[config.mk]
export PLATFORM = ihp-sg13g2
export DESIGN_NAME = uart_start_detect
export DESIGN_NICKNAME = d
export VERILOG_FILES = /design/src/rtl/uart_start_detect.sv
export SDC_FILE = /design/constraint.sdc
export NUM_CORES = 1
export LEC_CHECK = 0
export ABC_AREA = 0
export BUFFER_PORTS_ARGS = -buffer_cell sg13g2_buf_4
export CAP_MARGIN = 0
export CORE_UTILIZATION = 45
export CTS_CLUSTER_DIAMETER = 40
export DETAILED_ROUTE_END_ITERATION = 8
export MAX_ROUTING_LAYER = Metal4
export PLACE_DENSITY = 0.66
export SLEW_MARGIN = 20
export SYNTH_ARGS = -nofsm -noshare
export SYNTH_HDL_FRONTEND = slang
export SYNTH_SLANG_ARGS = --single-unit
[constraint.sdc]
create_clock -name clk_i -period 1.2 [get_ports clk_i]
set_clock_uncertainty 0.1 [all_clocks]
set_input_delay 0.12 -clock clk_i [delete_from_list [all_inputs] [get_ports clk_i]]
set_output_delay 0.12 -clock clk_i [all_outputs]
set_load 0.01 [all_outputs]
[src/rtl/uart_start_detect.sv]
`timescale 1ns / 1ps
// uart_start_detect: start-bit detector for the serial receive path.
//
// Synchronises the raw serial line, ignores it for a short quiet period after
// reset, then qualifies a start edge by re-checking the line at mid-bit on the
// oversample tick. A confirmed start raises enable_o until the receiver reports
// frame_done_i or MAX_TICKS oversample ticks elapse since the start edge.
//
// Parameters:
//   OSR          oversample ticks per bit (even, >= 4)
//   QUIET_CYCLES clk cycles after reset release with detection disabled (>= 1)
//   MAX_TICKS    ticks after the start edge before a forced timeout (> OSR/2)
//   IDLE_LEVEL   idle level of the line; a start bit is the opposite level
//
// Ports:
//   clk_i          system clock, rising edge
//   rst_ni         asynchronous active-low reset
//   in_i           raw serial line, asynchronous to clk_i
//   sample_tick_i  oversample strobe, one clk wide
//   frame_done_i   receiver finished its frame (pulse)
//   enable_o       level, high while a confirmed frame is in progress
//   start_o        pulse, start bit confirmed
//   false_start_o  pulse, start edge rejected as a glitch
//   timeout_o      pulse, MAX_TICKS reached without frame_done_i
//   tick_cnt_o     ticks since the start edge, 0 while quiet or idle
//   false_cnt_o    saturating count of false starts (only with STARTDET_STATS_EN)
//
// Build option: define STARTDET_STATS_EN to add the false_cnt_o statistics port.

module uart_start_detect #(
  parameter int unsigned OSR          = 16,
  parameter int unsigned QUIET_CYCLES = 15,
  parameter int unsigned MAX_TICKS    = 160,
  parameter bit          IDLE_LEVEL   = 1'b1,
  localparam int unsigned CNT_W       = $clog2(MAX_TICKS + 1)
) (
  input  logic             clk_i,
  input  logic             rst_ni,
  input  logic             in_i,
  input  logic             sample_tick_i,
  input  logic             frame_done_i,
  output logic             enable_o,
  output logic             start_o,
  output logic             false_start_o,
  output logic             timeout_o,
  output logic [CNT_W-1:0] tick_cnt_o
`ifdef STARTDET_STATS_EN
  ,
  output logic [7:0]       false_cnt_o
`endif
);

  // Quiet counter only needs to reach QUIET_CYCLES-1.
  localparam int unsigned QW = (QUIET_CYCLES > 1) ? $clog2(QUIET_CYCLES) : 1;

  localparam logic [QW-1:0]    QuietLast = QW'(QUIET_CYCLES - 1);
  localparam logic [CNT_W-1:0] HalfOsr   = CNT_W'(OSR / 2);
  localparam logic [CNT_W-1:0] MaxTicks  = CNT_W'(MAX_TICKS);

  typedef enum logic [1:0] {
    StQuiet,
    StIdle,
    StVerify,
    StActive
  } state_e;

  state_e           state_q, state_d;
  logic [QW-1:0]    quiet_cnt_q, quiet_cnt_d;
  logic [CNT_W-1:0] tick_cnt_q, tick_cnt_d;
  logic [CNT_W-1:0] tick_cnt_inc;
  logic             enable_q, enable_d;
  logic             start_q, start_d;
  logic             false_start_q, false_start_d;
  logic             timeout_q, timeout_d;
  logic [1:0]       sync_q;
  logic             in_s;
  logic             active;

  // Two-flop synchroniser; resets to the idle level so reset never looks like a start.
  always_ff @(posedge clk_i or negedge rst_ni) begin
    if (!rst_ni) begin
      sync_q <= {2{IDLE_LEVEL}};
    end else begin
      sync_q <= {sync_q[0], in_i};
    end
  end

  assign in_s         = sync_q[1];
  assign active       = (in_s != IDLE_LEVEL);
  assign tick_cnt_inc = tick_cnt_q + CNT_W'(1);

  always_comb begin
    state_d       = state_q;
    quiet_cnt_d   = quiet_cnt_q;
    tick_cnt_d    = tick_cnt_q;
    enable_d      = enable_q;
    start_d       = 1'b0;
    false_start_d = 1'b0;
    timeout_d     = 1'b0;

    unique case (state_q)
      StQuiet: begin
        tick_cnt_d = '0;
        enable_d   = 1'b0;
        // Saturate at the last value so the counter can never wrap.
        if (quiet_cnt_q == QuietLast) begin
          state_d = StIdle;
        end else begin
          quiet_cnt_d = quiet_cnt_q + QW'(1);
        end
      end

      StIdle: begin
        tick_cnt_d = '0;
        enable_d   = 1'b0;
        if (sample_tick_i && active) begin
          tick_cnt_d = CNT_W'(1);
          state_d    = StVerify;
        end
      end

      StVerify: begin
        if (sample_tick_i) begin
          if (!active) begin
            false_start_d = 1'b1;
            tick_cnt_d    = '0;
            state_d       = StIdle;
          end else begin
            tick_cnt_d = tick_cnt_inc;
            if (tick_cnt_inc == HalfOsr) begin
              start_d  = 1'b1;
              enable_d = 1'b1;
              state_d  = StActive;
            end
          end
        end
      end

      StActive: begin
        // frame_done_i takes priority over a coincident timeout tick.
        if (frame_done_i) begin
          enable_d   = 1'b0;
          tick_cnt_d = '0;
          state_d    = StIdle;
        end else if (sample_tick_i) begin
          if (tick_cnt_inc == MaxTicks) begin
            timeout_d  = 1'b1;
            enable_d   = 1'b0;
            tick_cnt_d = '0;
            state_d    = StIdle;
          end else begin
            tick_cnt_d = tick_cnt_inc;
          end
        end
      end

      default: begin
        state_d    = StQuiet;
        tick_cnt_d = '0;
        enable_d   = 1'b0;
      end
    endcase
  end

  always_ff @(posedge clk_i or negedge rst_ni) begin
    if (!rst_ni) begin
      state_q       <= StQuiet;
      quiet_cnt_q   <= '0;
      tick_cnt_q    <= '0;
      enable_q      <= 1'b0;
      start_q       <= 1'b0;
      false_start_q <= 1'b0;
      timeout_q     <= 1'b0;
    end else begin
      state_q       <= state_d;
      quiet_cnt_q   <= quiet_cnt_d;
      tick_cnt_q    <= tick_cnt_d;
      enable_q      <= enable_d;
      start_q       <= start_d;
      false_start_q <= false_start_d;
      timeout_q     <= timeout_d;
    end
  end

  assign enable_o      = enable_q;
  assign start_o       = start_q;
  assign false_start_o = false_start_q;
  assign timeout_o     = timeout_q;
  assign tick_cnt_o    = tick_cnt_q;

`ifdef STARTDET_STATS_EN
  logic [7:0] false_cnt_q, false_cnt_d;

  // Counts alongside the false_start pulse so both appear on the same edge.
  always_comb begin
    false_cnt_d = false_cnt_q;
    if (false_start_d && (false_cnt_q != 8'hFF)) begin
      false_cnt_d = false_cnt_q + 8'd1;
    end
  end

  always_ff @(posedge clk_i or negedge rst_ni) begin
    if (!rst_ni) begin
      false_cnt_q <= 8'h00;
    end else begin
      false_cnt_q <= false_cnt_d;
    end
  end

  assign false_cnt_o = false_cnt_q;
`else
  // Statistics counter not built.
`endif

endmodule

After elaboration in Yosys (flattened, before gate mapping). Index checks and enable logic that the tools add are counted.

Add/subtract/negate cells: 2. Multiply operators: 0. Divide/modulo/power cells: 0. $lt $le $gt $ge: 0. Equality and inequality tests: 14. Shift-type cells: 0. Multiplexer cells: 34. Bitwise logic cells: 2. Reduce and logical (&&, ||, !) cells: 7.

Operator list (number): 8-bit two-way mux (5); 8-bit case mux with 4 select lines (1); 1-bit two-way mux (18); 2-bit two-way mux (8); 2-bit inequality test (second input constant) (5); 3-bit inequality test (second input constant) (3); 8-bit by 1-bit adder with 8-bit output (second input constant) (1); 8-bit by 4-bit == test with 1-bit output (second input constant) (1); 8-bit == test (second input constant) (1); 2-bit case mux with 4 select lines (1); 6-bit AND reduction (1); 5-bit AND reduction (1); 4-bit by 1-bit adder with 4-bit output (second input constant) (1); 2-bit == test (second input constant) (2); 4-bit == test (second input constant) (1); 2-bit AND reduction (2); 1-bit case mux with 3 select lines (1); 2-bit by 1-bit == test with 1-bit output (second input constant) (1); 2-bit logical NOT (1); 1-bit inverter (2); 2-bit OR reduction (1); 1-bit logical AND (1).

Register bits: 20. Bits in latches: 0. RAM bits: 0. Bits in read-only memories: 0. Output and inout bits: 12. Word-level logic and storage cells: 67. Memories kept: 0.

Longest topological paths before layout. Gate-level depths: netlist of run 1.

Word-level depth: 6. Mapped depth: 6. Gate-level depth less buffers: 4.

Worst setup path before layout of run 1. OpenSTA, ideal clock, no wires.

Path kind: reg2reg. Start: register tick_cnt_q[0], in the netlist tick_cnt_o[0]. End: register tick_cnt_q[7], in the netlist tick_cnt_o[7]. Arrival time: 838 ps. Path slack: 135 ps. Stages on the path, launching flop included: 6. Path through: dfrbpq_1 buf_8 and4_2 nand4_1 mux2_1 o21ai_1.

Longest elaborated chain between the ends: 6.

Ends and longest elaborated chain: start, declared (line 69) `logic [CNT_W-1:0] tick_cnt_q, tick_cnt_d;`; start signal, assigned (line 177) `tick_cnt_q <= tick_cnt_d;`; 8-bit by 1-bit adder with 8-bit output (*) (line 90) `assign tick_cnt_inc = tick_cnt_q + CNT_W'(1);`; 8-bit == test (line 146) `if (tick_cnt_inc == MaxTicks) begin`; 8-bit two-way mux (line 146); 8-bit two-way mux (line 145) `end else if (sample_tick_i) begin`; 8-bit two-way mux (line 141) `if (frame_done_i) begin`; 8-bit case mux with 4 select lines (*) (line 101) `unique case (state_q)`.

Mark *: on every way between the ends. The rest lies on a longest branch, timed or not. The select of a mux whose other input is x is not followed. A chain may end at the register's enable or synchronous reset.

Worst setup path after layout of run 1.
Start: register tick_cnt_q[2], in the netlist tick_cnt_o[2]. End: register tick_cnt_q[7], in the netlist tick_cnt_o[7].

Same word-level chain as after synthesis.

==> results.md, run 1 <==
- The global-route wire length before repair is 5.38 mm.
- When the netlist entered floorplanning its net count stood at 126.
- Dividing the synthesized area by the synthesized cell count gives 16.0 um^2.
- After floorplanning, the core was sized to cover 0.00392 mm^2.
- The share of Yosys cell area claimed by the top area cell type is 50.8%.
- Total power for the finished layout comes to 0.00150 W.
- The average wire per cell in the routed design is 21.7 um.
- Among all cell types in the netlist, the one instantiated most often is sg13g2_dfrbpq_1.
- The number of iterations in the first detailed-routing pass is 4.
- The deepest level of the CTS H-tree is 2.
- The most instantiated flip-flop cell in the synthesis netlist is sg13g2_dfrbpq_1.
- The total number of vias is 918.
- Counting every instance in the synthesized netlist gives 121.
- The total of fill cells in the finished design is 217.
- Once layout is done, the placed cells without fillers occupy 0.00225 mm^2.
- On the final layout, the worst hold slack is 0.0197 ns.
- The smallest clock period supported by the final layout is computed as 1.12 ns.
- Measured against its own limit, the worst slew margin works out to 91.7%.
- The classification of the worst setup path is reg -> reg.
- For the pin with the worst max-slew slack, the measured transition is 0.209 ns.
- The total track usage is 6.87%.
- The clock tree buffer depth is 2.
- The final critical path takes up 93.4% of the cycle.
- The full die area is 0.0101 mm^2.
- For this configuration, the core starts out at a cell density of 49.3%.
- The cell at the root of the clock tree is sg13g2_buf_2.
- Max-cap violations in this run came to 0.
- At the end of routability-driven placement, the weighted congestion stood at 0.559.
- Clock tree synthesis found a total of 20 sinks.
- After synthesis, the cell types taking the most area are sg13g2_dfrbpq_1, sg13g2_o21ai_1, sg13g2_nand2_1.
- The number of buffers added by the clock tree synthesis step is 5.
- The total inserted antenna cells is 0.
- The number of top-level pins is 17.
- The detail-routed via count per cell is 6.16.
- Measured on the finished design, the core utilization comes to 57.5%.
- The register bit count reported by yosys is 20.
- During tapcell insertion the tool placed 0 well taps.
- The part of the Yosys area used for sequential elements is 50.8%.
- Of the cells placed in the final design, the portion with a size suffix greater than 1 is 15.4%.
- The signal arrival time at the worst endpoint is 1.08 ns.
- The number of hold violations in the final report is 0.
- The number of nets in the finished design is 156.
- The clock insertion delay at the later pin of the skew report is 0.19 ns.
- The combined area of all synthesized cells is 0.00193 mm^2.
- After synthesis, the most frequently instantiated cells are sg13g2_dfrbpq_1, sg13g2_o21ai_1, sg13g2_nand2_1, sg13g2_inv_1, sg13g2_nor2_1.
- The critical path capture point type is a register.
- Power spread over the standard cell area amounts to 667 mW/mm^2.
- The maximum number of pins on one net before global-route repair is 9.
- In the final timing run, aggregate negative setup slack is 0 ns.
- The height of the die is 101 um.
- The required arrival time at the worst endpoint is 1.16 ns.
- The final max-slew violation count was 0.
- The number of failing setup endpoints in the final timing report is 0.
- After clock tree synthesis, the clock-pin slew on the worst setup and hold paths is 0.06 ns.
- After detailed routing, the number of remaining DRC violations is 0.
- The initial antenna violation count is 0.
- The area growth from synthesis to layout is 16.6%.
- Measured along the x axis, the die boundary spans 101 um.
- The number of nets with antenna violations after routing is 0.
- After clock tree synthesis, the setup repair step added 0 buffers.
- The leakage power figure is 117 nW.
- For this run, the number of Yosys warnings is 1.
- Setup repair after global routing left no endpoint under its margin.
- The number of max-fanout violations in the final report is 0.
- The maximum clock rate is 892 MHz.
- The final wirelength is 3.23 mm.
- In this run the worst hold path is classified as in -> async.
- The number of port buffers is 16.
- The run finished with clean final reports.
- The total congestion overflow is 0.
- The placed instances occupy a cell area of 0.00219 mm^2.
- Of all nets on the critical path, the largest fanout is 8.
- The initialized floorplan defines 16 standard-cell rows.
- The leading area contributor after synthesis is sg13g2_dfrbpq_1.
- The first routing iteration left 93 violations.
- The type of origin of the critical path is a register.
- Synthesis instantiated 26 different standard cells from the library.
- TritonCTS built the clock tree.
- The detailed placer's ending HPWL is 2.55 mm.
- The worst-case IR drop observed on VDD is 3470 uV.
- The via count of the first global-routing pass is 931.
-- placed cells by master (no fill, tap or decap), drive strengths merged --
master	Yosys	routed
a21o	3	3
a21oi	3	3
a22oi	4	4
and2	4	4
and3	1	1
and4	2	2
buf	3	30
dfrbpq	20	20
dlygate4sd3	0	1
inv	11	11
mux2	2	2
nand2	13	13
nand2b	3	3
nand3	3	3
nand4	4	4
nor2	9	9
nor2b	3	3
nor3	2	2
nor4	5	5
o21ai	18	18
or2	2	2
or4	2	2
xnor2	3	3
xor2	1	1
-- worst paths after layout --
path | start | endpoint | slack, ns | depth (start not counted)
setup / recovery | tick_cnt_o[2] | tick_cnt_o[7] | 0.08 | 4
hold / removal | rst_ni | quiet_cnt_q[2] | 0.02 | 1
setup reg to reg | tick_cnt_o[2] | tick_cnt_o[7] | 0.08 | 4
hold reg to reg | sync_q[0] | sync_q[1] | 0.10 | 0
max in group asynchronous | rst_ni | start_o | 0.70 | 2
min in group clk_i | sample_tick_i | state_q[0] | 0.02 | 3
-- state kept, by name (all words and copies together) (netlist names) --
| name | count |
|---|---|
| tick_cnt_o | 8 |
| quiet_cnt_q | 4 |
| state_q | 2 |
| sync_q | 2 |
| enable_o | 1 |
| false_start_o | 1 |
| start_o | 1 |
| timeout_o | 1 |
-- where the power goes --
group	switching [W]	internal, W
Clock	0.000131	0.0000827
Sequential	0.0000388	0.000945
Combinational	0.000185	0.000119
Total	0.000355	0.00115
-- metrics by stage --
stage / setup slack [ns] / instances
2_1_floorplan: 0.135 / 121
3_3_place_gp: 0.139 / 143
3_5_place_dp: 0.0990 / 143
4_1_cts: 0.0857 / 149
5_1_grt: 0.0103 / 149
6_report: 0.0788 / 149
-- repair_timing --
item | 4_1_cts | 5_1_grt
endpoints found under the setup margin | 0 | 0
hold endpoints to repair | 1 | 0
hold buffers | 1 | 0
resized for setup | 0 | 0
-- final cells by class --
cell class / instances / area [um^2] / share of cell area [%]
timing repair buffer: 26 / 316 / 14.0
multi-input combinational: 87 / 851 / 37.8
inverter: 11 / 59.9 / 2.66
clock buffer: 5 / 45.4 / 2.01
sequential: 20 / 980 / 43.5
-- logic make-up after synthesis --
group                     after synthesis  synth area share [%]
AOI/OAI and AO/OA                      28                  14.1
xor gates and xnor gates                4                  3.01
buffers and inverters                  14                  5.17
DFF                                    20                  50.8
muxes                                   2                  1.88
and+or+nand+nor                        53                  25.1
-- per-layer routing --
metal   global-route usage, %  wire (um)  part of all wire [%]
Metal5                      -          0                     0
Metal4                      0        104                   3.2
Metal3                   7.99       1510                    47
Metal2                   12.3       1620                    50
-- critical path, stage by stage (launching register included) --
cell	delay, ns
sg13g2_dfrbpq_1	0.26
sg13g2_and4_2	0.25
sg13g2_nand4_1	0.14
sg13g2_mux2_1	0.15
sg13g2_o21ai_1	0.08
Note: power is estimated with default switching activity, not from simulation.
==> inputs of run 2 (changes only) <==
- clock period: 1.2 -> 1.1 ns (I/O delays scaled with it)
==> run 2 against run 1 <==
Effect of this change:
- total power up 12%
- design area up 5.6%
- critical path depth unchanged
- non-clock buffer count up 13
- sequential power up 8%
- via count up 5.7%
- routed wire length up 7.0%
- hold slack better by 0.011 ns
==> results.md, run 2 (same netlist as run 1, synthesis figures left out) <==
- The worst slew slack as a fraction of its limit is 90.7%.
- The standard-cell row count is 16.
- The width of the die is 101 um.
- The top cell types in the final layout, fill and taps aside, are sg13g2_o21ai_1, sg13g2_dfrbpq_1, sg13g2_buf_4.
- For this run, design rule violations remaining after detail routing come to 0.
- The critical path capture point type is a register.
- The total inserted antenna cells is 0.
- The number of buffers added by the clock tree synthesis step is 5.
- Summed over all nets, the half-perimeter wirelength after detailed placement is 2.68 mm.
- The initial core utilization is 49.3%.
- The H-tree was split into 2 levels.
- The type of origin of the critical path is a register.
- The total track usage is 7.19%.
- The number of nets in the finished design is 169.
- In the routed layout, each cell is associated on average with a via count of 5.99.
- The average wire per cell in the routed design is 21.3 um.
- The die covers 0.0101 mm^2.
- The signal arrival time at the worst endpoint is 1.00 ns.
- The first global-routing pass estimated 5.57 mm of wire.
- Summing all placed instances gives a cell area of 0.00225 mm^2.
- The first detailed-routing pass took 4 iterations.
- At the pin with the least slew margin, the transition time is 0.232 ns.
- For the worst setup path, the data required time is 1.06 ns.
- Setup total negative slack on the finished layout was measured at 0 ns.
- The final estimated routing congestion in global placement is 0.559.
- The number of flip-flops in the largest register is 8.
- The final instance area is 0.00238 mm^2.
- The maximum clock rate is 961 MHz.
- The tree built by TritonCTS fans out to 20 sinks.
- In this run the remaining antenna-violating nets after routing total 0.
- In this run the critical register-to-register path is launched from tick_cnt_o[3].
- After clock tree synthesis, the clock-pin slew on the worst setup and hold paths is 0.06 ns.
- Setup violations remaining at the end of the flow were counted as 0.
- The share of layout cells above drive strength 1 is 19.8%.
- Global routing finished with a remaining overflow of 0.
- The number of max-cap violations is 0.
- For this design the static power due to leakage is 110 nW.
- The initial antenna violation count is 0.
- The critical hold path startpoint is sample_tick_i.
- Along the worst path, the maximum fanout reaches 5.
- The core area is 0.00392 mm^2.
- The most common library cell in the layout ignoring fill and taps is sg13g2_o21ai_1.
- The minimum hold slack is 0.0311 ns.
- The final worst-path cycle share is 94.6%.
- The final wirelength is 3.46 mm.
- The clock tree buffer depth is 2.
- The clock period minus worst slack is 1.04 ns.
- The clock insertion delay at the later pin of the skew report is 0.19 ns.
- Fill cells in the final layout number 208.
- The number of hold violations in the final report is 0.
- The final max-slew violation count came to 0.
- Entering global routing, the biggest net connects 9 pins.
- For this design the ratio of total power to cell area is 707 mW/mm^2.
- The worst-case IR drop observed on VDD is 5730 uV.
- 17 I/O pins were placed.
- The classification of the worst setup path is reg -> reg.
- The number of max-fanout violations in the final report was 0.
- The worst hold path class is in -> reg.
- The area growth from synthesis to layout is 23.1%.
- The via count of the first global-routing pass was 960.
- Tracing the worst setup path back leads to its startpoint at tick_cnt_o[3].
- The number of port buffers is 16.
- The clock tree from TritonCTS is done.
- Across all layers, the routed design uses 970 vias.
- The height of the die is 101 um.
- The tree is rooted in a sg13g2_buf_2.
- The count of inserted tapcells is 0.
- The flow ran to the end, and the final reports show no timing, DRC or antenna violations.
- The detailed router finished its first iteration with 64 violations.
- The post-route core utilization is 60.6%.
run 2: per-stage QoR:
| step | power (W) | worst slack, ns | std cells |
|---|---|---|---|
| 2_1_floorplan | 0.00132 | 0.0346 | 121 |
| 3_3_place_gp | 0.00143 | 0.0459 | 151 |
| 3_5_place_dp | 0.00143 | 0.0176 | 151 |
| 4_1_cts | 0.00166 | 0.0130 | 157 |
| 5_1_grt | 0.00177 | -0.00114 | 162 |
| 6_report | 0.00168 | 0.0595 | 162 |
run 2: path summary, 6_finish.rpt:
check | endpoint | slack (ns) | cells after the start
setup reg to reg | tick_cnt_o[7] | 0.06 | 4
hold / removal | timeout_o | 0.03 | 3
setup / recovery | tick_cnt_o[7] | 0.06 | 4
hold reg to reg | sync_q[1] | 0.10 | 0
min in group asynchronous | quiet_cnt_q[1] | 0.39 | 2
max in group asynchronous | tick_cnt_o[1] | 0.32 | 3
run 2: repair_timing:
| item | 4_1_cts | 5_1_grt |
|---|---|---|
| pin swaps | 0 | 7 |
| resized for setup | 1 | 6 |
| setup buffers | 0 | 4 |
| setup endpoints to repair | 1 | 8 |
| hold buffers | 1 | 1 |
| hold endpoints to repair | 1 | 4 |
run 2: final cells by class:
type,count,area [um^2],share of cell area (%)
clock buffer,5,45.4,1.91
timing repair buffer,39,434,18.2
inverter,11,59.9,2.52
multi-input combinational,87,853,35.9
sequential,20,985,41.5
run 2: power breakdown:
part           internal [W]  switching (W)  total (W)
clock network     0.0000902       0.000139   0.000229
logic              0.000164       0.000228   0.000392
registers           0.00103      0.0000270    0.00106
run 2: critical path, stage by stage (launching register included):
cell	delay, ns
sg13g2_dfrbpq_2	0.22
sg13g2_and4_2	0.21
sg13g2_nand4_1	0.14
sg13g2_mux2_1	0.17
sg13g2_o21ai_1	0.08
run 2: metal layers:
layer	GRT usage, %	vias up	wire length [um]
Metal5	-	-	0
Metal4	0.148	0	143
Metal3	8.40	33	1610
Metal2	12.6	416	1700
Metal1	-	521	-
==> inputs of run 3 (changes only) <==
- CORE_UTILIZATION: 45 -> 38
- PLACE_DENSITY: 0.66 -> unset
==> run 3 against run 2 <==
Effect of this change:
- first-iteration DRC count up 17%
- design area is 0.38% lower
- final cell count shrank 1.9%
- utilization fell by 11 points
- routed wire length down 0.26%
- total power rose by 5.1%
- critical path type unchanged
- non-clock buffer count down 3
- critical endpoint unchanged
- register-to-register slack barely moved
- critical path depth unchanged
- fmax up 0.66%
- sequential cell count is the same
==> results.md, run 3 (same netlist as run 1, synthesis figures left out) <==
- The flow ran to the end, and the final reports show no timing, DRC or antenna violations.
- The initial core utilization is 40.2%.
- For this block, the via count after detailed routing is 955.
- Data on the critical path is required at its endpoint by 1.06 ns.
- The tool flagged a number of max-cap violations equal to 0.
- After clock tree synthesis, the clock-pin slew on the worst setup and hold paths is 0.04 ns.
- The net switching fraction of the power is 23.2%.
- The total track usage is 6.78%.
- The floorplan step set the die width to 106 um.
- The detail-routed via count per cell is 6.01.
- The final layout contains 166 nets.
- The average wire per cell in the routed design is 21.7 um.
- The total inserted antenna cells is 0.
- At the pin with the least slew margin, the transition time is 0.228 ns.
- The detailed placer's ending HPWL is 2.74 mm.
- The most common library cell in the layout ignoring fill and taps is sg13g2_buf_4.
- The register with the most flip-flops in the layout has 8 of them.
- VDD sags by at most 6930 uV.
- The number of hold violations in the final report is 0.
- After routing, the total negative slack on setup checks comes to 0 ns.
- The clock reaches the later pin of the worst-skew pair after 0.18 ns.
- The power spent charging and discharging nets is 0.000409 W.
- After the first detailed-routing iteration, the DRC count stood at 75.
- The number of cells on the worst reg-to-reg path is 4.
- In the layout the commonest cells are sg13g2_buf_4, sg13g2_dfrbpq_1, sg13g2_o21ai_1.
- The number of sinks driven by the clock tree is 20.
- Measured along the y axis, the die boundary spans 106 um.
- Cell internal power was estimated by the tool at 0.00136 W.
- The initial antenna violation count came to 0.
- At the end of routability-driven placement, the weighted congestion stood at 0.559.
- The final instance area is 0.00237 mm^2.
- Of the total power, the clock network draws 18.1%.
- The kind of cell with the highest combined delay on the critical path is simple AND/OR/NAND/NOR gates.
- The signal arrival time at the worst endpoint is 0.99 ns.
- In this run the worst path has a maximum fanout of 5.
- The clock passes through at most 2 buffers.
- The count of inserted tapcells is 0.
- The analysis attributes to cell leakage a power of 166 nW.
- The standard-cell row count is 18.
- The maximum clock rate is 967 MHz.
- The post-CTS setup repair buffer count is 0.
- The final max-slew violation count was 0.
- The critical path contains buffers and inverters numbering 0 combined.
- The clock period minus worst slack is 1.03 ns.
- The layout overhead on the synthesized area is 22.7%.
- The part of the total power dissipated in sequential elements is 60.8%.
- The critical path capture point type is a register.
- During I/O placement, the number of pins put on the boundary was 17.
- TritonCTS built the clock tree.
- The core area is 0.00480 mm^2.
- The delay of the slowest cell on the worst path is 0.23 ns.
- The number of nets with antenna violations after routing is 0.
- The deepest level of the CTS H-tree is 2.
- The number of iterations in the first detailed-routing pass is 4.
- The die covers 0.0113 mm^2.
- After layout, the worst path uses 94.0% of the clock period.
- The type of origin of the critical path is a register.
- Setup repair after global routing left no endpoint under its margin.
- The busiest metal layer after global routing is Metal2.
- The signal on the critical path passes through and4_2 -> nand4_1 -> mux2_1 -> o21ai_1.
- Global routing consumed, on the Metal2 layer, 12.8% of the routing resources.
- The global-route wire length before repair is 5.92 mm.
- Summed over all layers, the routed wires come to 3.45 mm.
- The worst slew slack as a fraction of its limit is 90.9%.
- The number of failing setup endpoints in the final timing report is 0.
- In the final layout, the share of cells above drive strength 1 is 17.0%.
- The power per unit of standard cell area is 746 mW/mm^2.
- The fraction of Metal3 tracks used by global routing is 7.35%.
- In this run, CTS created clock tree buffers numbering 5.
- Per report_power, the combinational group accounts for 21.1% of the total.
- The total congestion overflow is 0.
- Entering global routing, the biggest net connects 9 pins.
- Buffers placed on the I/O ports in this run total 16.
- For this run, design rule violations remaining after detail routing come to 0.
- The cell at the root of the clock tree is sg13g2_buf_4.
- The via count of the first global-routing pass was 986.
- The number of max-fanout violations in the final report is 0.
- The post-placement cell area is 0.00226 mm^2.
- The classification of the worst setup path is reg -> reg.
- On the critical path, the stage with the largest delay is an instance of sg13g2_and4_2.
- The instance count on the critical path is 4.
- The global-route Metal4 utilization is 0%.
- The min-delay analysis places its worst path in the category in -> async.
## run 3: final cells by class
cell class / instances / area (um^2)
Fill cell: 284 / 2430
Sequential cell: 20 / 980
Multi-Input combinational cell: 87 / 864
Timing Repair Buffer: 36 / 392
Clock buffer: 5 / 72.6
Inverter: 11 / 59.9
## run 3: worst paths after layout
kind / start / endpoint / slack, ns
max: tick_cnt_o[1] / tick_cnt_o[7] / 0.07
min: rst_ni / tick_cnt_o[3] / 0.02
max reg2reg: tick_cnt_o[1] / tick_cnt_o[7] / 0.07
min reg2reg: sync_q[0] / sync_q[1] / 0.10
max in group asynchronous: rst_ni / enable_o / 0.59
min in group clk_i: sample_tick_i / state_q[0] / 0.02
## run 3: timing repair
| item | CTS | global route |
|---|---|---|
| gates resized for setup | 0 | 4 |
| setup endpoints to repair | 0 | 2 |
| endpoints found under the hold margin | 1 | 0 |
| hold buffers | 1 | 0 |
## run 3: power by group through the flow
stage	sequential, W	combinational (W)	clock (W)
finish	0.00107	0.000373	0.000319
detailed placement	0.00108	0.000363	0
CTS	0.00107	0.000368	0.000330
global route	0.00108	0.000423	0.000357
floorplan	0.00108	0.000246	0
global placement	0.00108	0.000356	0
## run 3: routing by layer
layer / routed length [um] / part of all wire [%]
Metal2: 1840 / 53
Metal3: 1510 / 44
Metal4: 100 / 2.9
Metal5: 0 / 0
## run 3: worst reg2reg max path, delay by kind of cell (launching register included)
kind	cells	stage delay (ns)
AO/OA/AOI/OAI	1	0.07
flip-flops	1	0.21
multiplexers	1	0.15
AND/OR/NAND/NOR	2	0.37
## run 3: through the flow
| step | total power, W | cells | hold slack [ns] | util, % | setup slack, ns |
|---|---|---|---|---|---|
| after floorplan | 0.00132 | 121 | 0.0608 | - | 0.0346 |
| after global placement | 0.00144 | 153 | 0.0874 | 47.1 | 0.0584 |
| after detailed placement | 0.00145 | 153 | 0.0865 | 47.1 | 0.0358 |
| after CTS | 0.00177 | 159 | 0.0153 | 49.0 | 0.0111 |
| after global routing | 0.00186 | 159 | 0.0107 | 49.3 | 0.00457 |
| final | 0.00177 | 159 | 0.0189 | 49.3 | 0.0663 |
